$ cat src/rtl/serial_gate_unit_pkg.sv
// Shared definitions for the bit-serial gate unit.
// Holds the gate opcode encodings, the FSM state encoding and a helper that
// classifies an opcode as legal or illegal.
package serial_gate_unit_pkg;

    // Gate opcodes; values above OP_LAST are illegal.
    localparam logic [2:0] OP_AND  = 3'd0;
    localparam logic [2:0] OP_OR   = 3'd1;
    localparam logic [2:0] OP_NOR  = 3'd2;
    localparam logic [2:0] OP_NAND = 3'd3;
    localparam logic [2:0] OP_XOR  = 3'd4;
    localparam logic [2:0] OP_XNOR = 3'd5;
    localparam logic [2:0] OP_LAST = 3'd5;

    // FSM state encoding.
    localparam logic [1:0] ST_IDLE  = 2'd0;
    localparam logic [1:0] ST_SHIFT = 2'd1;
    localparam logic [1:0] ST_DONE  = 2'd2;

    function automatic logic op_legal(input logic [2:0] op);
        return (op <= OP_LAST);
    endfunction

endpackage

$ cat src/rtl/serial_gate_unit_if.sv
// Handshake/bus bundle for serial_gate_unit.
// Signals:
//   in_valid/in_ready   operand handshake (producer -> unit)
//   op, a, b            opcode and WIDTH-bit operands
//   out_valid/out_ready result handshake (unit -> consumer)
//   result, zero, err   WIDTH-bit result and status flags
//   busy                unit is in SHIFT or DONE
// Modports: master = environment side, slave = unit side.
interface serial_gate_unit_if #(
    parameter int unsigned WIDTH = 8
) ();

    logic             in_valid;
    logic             in_ready;
    logic [2:0]       op;
    logic [WIDTH-1:0] a;
    logic [WIDTH-1:0] b;
    logic             out_valid;
    logic             out_ready;
    logic [WIDTH-1:0] result;
    logic             zero;
    logic             err;
    logic             busy;

    modport master (
        output in_valid, op, a, b, out_ready,
        input  in_ready, out_valid, result, zero, err, busy
    );

    modport slave (
        input  in_valid, op, a, b, out_ready,
        output in_ready, out_valid, result, zero, err, busy
    );

endinterface

$ cat src/rtl/serial_gate_unit_gate_slice.sv
// Combinational 1-bit gate slice.
// Evaluates all six two-input gate primitives on (a_i, b_i) and selects one
// by op_i. Illegal opcodes yield 0.
// Ports:
//   a_i, b_i  operand bits
//   op_i      gate select
//   y_o       selected gate output
module serial_gate_unit_gate_slice
    import serial_gate_unit_pkg::*;
(
    input  logic       a_i,
    input  logic       b_i,
    input  logic [2:0] op_i,
    output logic       y_o
);

    logic and_w;
    logic or_w;
    logic nor_w;
    logic nand_w;
    logic xor_w;
    logic xnor_w;

    // Built-in gate primitives only accept positional terminals (out, in, in).
    and  u_and  (and_w,  a_i, b_i);
    or   u_or   (or_w,   a_i, b_i);
    nor  u_nor  (nor_w,  a_i, b_i);
    nand u_nand (nand_w, a_i, b_i);
    xor  u_xor  (xor_w,  a_i, b_i);
    xnor u_xnor (xnor_w, a_i, b_i);

    always_comb begin
        y_o = 1'b0;
        case (op_i)
            OP_AND:  y_o = and_w;
            OP_OR:   y_o = or_w;
            OP_NOR:  y_o = nor_w;
            OP_NAND: y_o = nand_w;
            OP_XOR:  y_o = xor_w;
            OP_XNOR: y_o = xnor_w;
            default: y_o = 1'b0;
        endcase
    end

endmodule

$ cat src/rtl/serial_gate_unit.sv
// Bit-serial logic unit.
// Accepts two WIDTH-bit operands and a gate opcode, evaluates the gate one
// bit per cycle (LSB first) through a single 1-bit slice, and returns the
// WIDTH-bit result over an output handshake.
// Ports:
//   clk  clock, all state updates on the rising edge
//   rst  synchronous active-high reset
//   bus  slave side of serial_gate_unit_if (handshakes, operands, result, flags)
module serial_gate_unit
    import serial_gate_unit_pkg::*;
#(
    parameter int unsigned WIDTH = 8
) (
    input logic               clk,
    input logic               rst,
    serial_gate_unit_if.slave bus
);

    localparam int unsigned CntW = (WIDTH > 1) ? $clog2(WIDTH) : 1;
    localparam logic [CntW-1:0] CntLast = CntW'(WIDTH - 1);

    logic [1:0]       state_q, state_d;
    logic [WIDTH-1:0] a_sh_q, a_sh_d;
    logic [WIDTH-1:0] b_sh_q, b_sh_d;
    logic [WIDTH-1:0] res_q, res_d;
    logic [2:0]       op_q, op_d;
    logic [CntW-1:0]  cnt_q, cnt_d;
    logic             err_q, err_d;
    logic             slice_y;

    serial_gate_unit_gate_slice u_slice (
        .a_i  (a_sh_q[0]),
        .b_i  (b_sh_q[0]),
        .op_i (op_q),
        .y_o  (slice_y)
    );

    always_comb begin
        state_d = state_q;
        a_sh_d  = a_sh_q;
        b_sh_d  = b_sh_q;
        res_d   = res_q;
        op_d    = op_q;
        cnt_d   = cnt_q;
        err_d   = err_q;
        case (state_q)
            ST_IDLE: begin
                if (bus.in_valid) begin
                    a_sh_d = bus.a;
                    b_sh_d = bus.b;
                    op_d   = bus.op;
                    cnt_d  = '0;
                    res_d  = '0;
                    if (op_legal(bus.op)) begin
                        err_d   = 1'b0;
                        state_d = ST_SHIFT;
                    end else begin
                        // Illegal op skips the datapath; result stays cleared.
                        err_d   = 1'b1;
                        state_d = ST_DONE;
                    end
                end
            end
            ST_SHIFT: begin
                // Bits enter at the MSB so that after WIDTH shifts bit 0 of
                // the operands lands in bit 0 of the result.
                res_d  = {slice_y, res_q[WIDTH-1:1]};
                a_sh_d = a_sh_q >> 1;
                b_sh_d = b_sh_q >> 1;
                if (cnt_q == CntLast) begin
                    state_d = ST_DONE;
                end else begin
                    cnt_d = cnt_q + 1'b1;
                end
            end
            ST_DONE: begin
                if (bus.out_ready) begin
                    state_d = ST_IDLE;
                end
            end
            default: state_d = ST_IDLE;
        endcase
    end

    always_ff @(posedge clk) begin
        if (rst) begin
            state_q <= ST_IDLE;
            a_sh_q  <= '0;
            b_sh_q  <= '0;
            res_q   <= '0;
            op_q    <= '0;
            cnt_q   <= '0;
            err_q   <= 1'b0;
        end else begin
            state_q <= state_d;
            a_sh_q  <= a_sh_d;
            b_sh_q  <= b_sh_d;
            res_q   <= res_d;
            op_q    <= op_d;
            cnt_q   <= cnt_d;
            err_q   <= err_d;
        end
    end

    always_comb begin
        bus.in_ready  = (state_q == ST_IDLE);
        bus.out_valid = (state_q == ST_DONE);
        bus.busy      = (state_q != ST_IDLE);
        bus.result    = res_q;
        bus.err       = err_q;
        // Qualified by DONE so the flag reads 0 out of reset and while idle.
        bus.zero      = (state_q == ST_DONE) && !err_q && !(|res_q);
    end

endmodule

$ cat src/flat_wrapper.sv
// flat-port wrapper written by rule: the top's interface ports become plain ports
module serial_gate_unit_flat import serial_gate_unit_pkg::*;
#(
    parameter int unsigned WIDTH = 8
)
  (clk, rst, bus_in_valid, bus_op, bus_a, bus_b, bus_out_ready, bus_in_ready, bus_out_valid, bus_result, bus_zero, bus_err, bus_busy);
  serial_gate_unit_if #(.WIDTH(WIDTH)) bus_i ();
  input logic clk;
  input logic rst;
  input wire logic [$bits(bus_i.in_valid)-1:0] bus_in_valid;
  input wire logic [$bits(bus_i.op)-1:0] bus_op;
  input wire logic [$bits(bus_i.a)-1:0] bus_a;
  input wire logic [$bits(bus_i.b)-1:0] bus_b;
  input wire logic [$bits(bus_i.out_ready)-1:0] bus_out_ready;
  output wire logic [$bits(bus_i.in_ready)-1:0] bus_in_ready;
  output wire logic [$bits(bus_i.out_valid)-1:0] bus_out_valid;
  output wire logic [$bits(bus_i.result)-1:0] bus_result;
  output wire logic [$bits(bus_i.zero)-1:0] bus_zero;
  output wire logic [$bits(bus_i.err)-1:0] bus_err;
  output wire logic [$bits(bus_i.busy)-1:0] bus_busy;
  assign bus_i.in_valid = bus_in_valid;
  assign bus_i.op = bus_op;
  assign bus_i.a = bus_a;
  assign bus_i.b = bus_b;
  assign bus_i.out_ready = bus_out_ready;
  assign bus_in_ready = bus_i.in_ready;
  assign bus_out_valid = bus_i.out_valid;
  assign bus_result = bus_i.result;
  assign bus_zero = bus_i.zero;
  assign bus_err = bus_i.err;
  assign bus_busy = bus_i.busy;
  serial_gate_unit #(.WIDTH(WIDTH)) u_core (.clk(clk), .rst(rst), .bus(bus_i));
endmodule
$ cat config.mk
export PLATFORM = asap7
export DESIGN_NAME = serial_gate_unit_flat
export DESIGN_NICKNAME = d
export VERILOG_FILES = /design/src/rtl/serial_gate_unit_pkg.sv /design/src/rtl/serial_gate_unit_if.sv /design/src/rtl/serial_gate_unit_gate_slice.sv /design/src/rtl/serial_gate_unit.sv /design/src/flat_wrapper.sv
export SDC_FILE = /design/constraint.sdc
export NUM_CORES = 1
export LEC_CHECK = 0
export BUFFER_PORTS_ARGS = -buffer_cell BUFx2_ASAP7_75t_R
export CAP_MARGIN = 10
export CORE_MARGIN = 1
export CORE_UTILIZATION = 53
export CORNER = BC
export CTS_CLUSTER_SIZE = 14
export DETAILED_ROUTE_END_ITERATION = 10
export HOLD_SLACK_MARGIN = 5.0
export PLACE_DENSITY = 0.78
export SLEW_MARGIN = 10
export SYNTH_ARGS = -nofsm -noshare
export SYNTH_HDL_FRONTEND = slang
export SYNTH_SLANG_ARGS = --single-unit
$ cat constraint.sdc
# times in ps, capacitances in fF
create_clock -name clk -period 220 [get_ports clk]
set_input_delay 22 -clock clk [delete_from_list [all_inputs] [get_ports clk]]
set_output_delay 22 -clock clk [all_outputs]
set_load 5 [all_outputs]
==> results.toml <==
[route]
vias = 1854
drtIter0Drc = 33
wl_m2_um = 180
antenna_left = 0
wl_um = 465
wl_per_cell_um = 1.77
drc = 0
wl_m4_um = 40
dr.pass1.iters = 3
route.m3.wl_um = 226
routed_via_density = 7.08

[pwr]
leakage_nw = 15.8
irDropWorstVdd_mv = 3.07
power_density_nw_per_um2 = 17500

[critical_path]
worstPathRequired_ps = 198
rrSetupSlack_ps = 42
cp-start-kind = "register"
cp-startpoint = "u_core.state_q[0]"
crit_arrival_ps = 188
r2r_start = "u_core.state_q[1]"
r2r-end = "u_core.b_sh_q[6]"
end_kind = "primary output"
critPathMaxFanout = 22
path_class = "reg -> out"
reg2reg_depth = 4

[clocking]
cts_tree = "done"
path_clk_slew_ps = 21
clock-sinks = 33
insertion_delay_ps = 36
clk_path_buf_depth = 2
numCtsBuffers = 5
root_buffer = "BUFx2"
h-tree-depth = 2

[floorplan]
die_h_um = 8.86
die_area_um2 = 78.5
die_w_um = 8.86
num_io_pins = 36
core_um2 = 45.9
start_util_pct = 54.3
num_rows = 25

[layout]
fin_area_um2 = 28.9
nets = 235
diodes = 0
synthToLayoutAreaGrowth_pct = 15.8
drive_gt1_share_pct = 43.9
utilization_pct = 62.9

[synth]
ys_seq_area_share_pct = 38.6
syn_inst = 177
yosysUniqueCellTypes = 31
netlist_area_um2 = 24.9
ys_warn_count = 1
syn_avg_cell_area_um2 = 0.141
syn_nets = 200
ys_ff_latch = 33

[run_status]
outcome = "completed"

[sta]
hold_ws_ps = 6.41
rsz0062_at_grt = "no"
finalHoldViolCount = 0
setup_violations = 0
worst_slack_ps = 9.78
post-route-period-util_pct = 95.6
period_needed_ps = 210
tns_ps = 0
worst_slew_pin_slew_ps = 88.7
slew_headroom_pct = 72.3
finalMaxSlewViolations = 0
skew_ps = 2.59
fmax_ghz = 4.76

[flow_run]
maxCapViolations = 0

[min_path]
hp-class = "in -> reg"
hold_start = "bus_op[2]"
worstHoldEndpoint = "u_core.op_q[2]"
whs_path_depth = 2

[grt]
grt_max_degree = 23
grt_use_total_pct = 7.82
overflow = 0
grt_pass1_wl_um = 798
grt_pass1_vias = 1802

[placed_design]
portBuffers = 35
dp_hpwl_um = 345
gp_congestion = 0.501
placed_area_um2 = 28.0
dp_slack_ps = 37.6
-- metal layers --
metal  GRT usage (%)  vias up  share of wire [%]
M6                 0        0                  0
M5              2.27        0                3.7
M1                 -      716                  -
M7                 0        -                  0
M4              2.91       27                8.6
M2              17.4     1006                 39
M3              15.4      105                 49
-- cell usage in the layout, fill, tap and decap left out, types with 2 or more instances in the layout --
cell,netlist,final
OR2x2,2,2
AOI211x1,14,14
BUFx3,3,4
NAND2x1,4,4
AND4x1,2,2
OAI21x1,18,18
OA211x2,18,18
INVx1,16,16
NOR2x1,2,2
AND3x1,3,3
BUFx2,10,45
AND2x4,2,2
AND2x2,11,11
OA21x2,2,2
AOI21x1,3,3
DFFHQNx1,33,32
AO21x1,4,4
AO32x1,10,10
OR3x1,6,6
-- critical path, cell delays in order, from the launching register on --
cell,delay [ps]
DFFHQNx1,44
BUFx3,36
AND2x4,20
AND5x1,28
BUFx2,20
-- cell families after synthesis --
family / after synthesis / share of synthesized area [%]
adders and majority gates: 1 / 0.526
AOI/OAI and AO/OA: 72 / 37.1
xor gates and xnor gates: 1 / 0.701
DFF: 33 / 38.6
and+or+nand+nor: 36 / 14.0
buffers and inverters: 34 / 9.18
-- Yosys cell counts (all sizes together) --
cell	instances	area share (%)
DFFHQN	33	39
INV	18	3.4
OA211	18	8.4
OAI21	18	8.4
BUF	16	5.7
AOI211	14	9.8
AND2	13	5.0
AO32	10	4.7
OR3	6	2.1
NAND2	5	2.0
AO21	4	1.4
AND3	3	1.1
AOI21	3	1.4
AND4	2	0.82
NOR2	2	0.70
OA21	2	0.82
OR2	2	0.70
AND5	1	0.47
AO221	1	0.58
MAJ	1	0.53
NOR3	1	0.64
OA221	1	0.94
OA33	1	0.58
OR5	1	0.47
XNOR2	1	0.70
-- timing repair --
action | in CTS | in global routing
hold buffers | 3 | 1
gates resized for setup | 0 | 1
hold endpoints to repair | 6 | 1
setup buffers | 0 | 0
setup endpoints to repair | 0 | 1
-- registers in the layout, indices dropped and copies added (netlist names) --
name	count
u_core.a_sh_q	8
u_core.b_sh_q	8
u_core.bus.err	1
u_core.bus.result	8
u_core.cnt_q	3
u_core.op_q	3
u_core.state_q	2
-- area by class of cell --
| type | instances | area (um^2) |
|---|---|---|
| clock buffer | 7 | 0.554 |
| fill | 242 | 17.0 |
| inverter | 18 | 0.860 |
| multi-input combinational | 110 | 13.0 |
| sequential | 33 | 9.64 |
| tap | 50 | 1.46 |
| timing repair buffer | 44 | 3.34 |
-- worst max-delay path by stage --
stage	endpoint	slack [ps]	depth (start not counted)
global placement	u_core.b_sh_q[1]	40	4
floorplan	bus_zero	55	3
detailed placement	u_core.b_sh_q[0]	38	4
finish	bus_zero	10	4
global route	bus_zero	2	4
CTS	bus_zero	7	4
-- power by group --
part	switching [W]	internal (W)
clock	0.0000738	0.0000474
combinational	0.0000632	0.0000576
sequential	0.0000173	0.000247
-- per-stage QoR --
stage               total power (W)  cells
finish                     0.000506    262
detailed placement         0.000392    251
floorplan                  0.000373    177
CTS                        0.000506    261
global placement           0.000389    251
global route               0.000519    262
(Power assumes the default switching activity.)
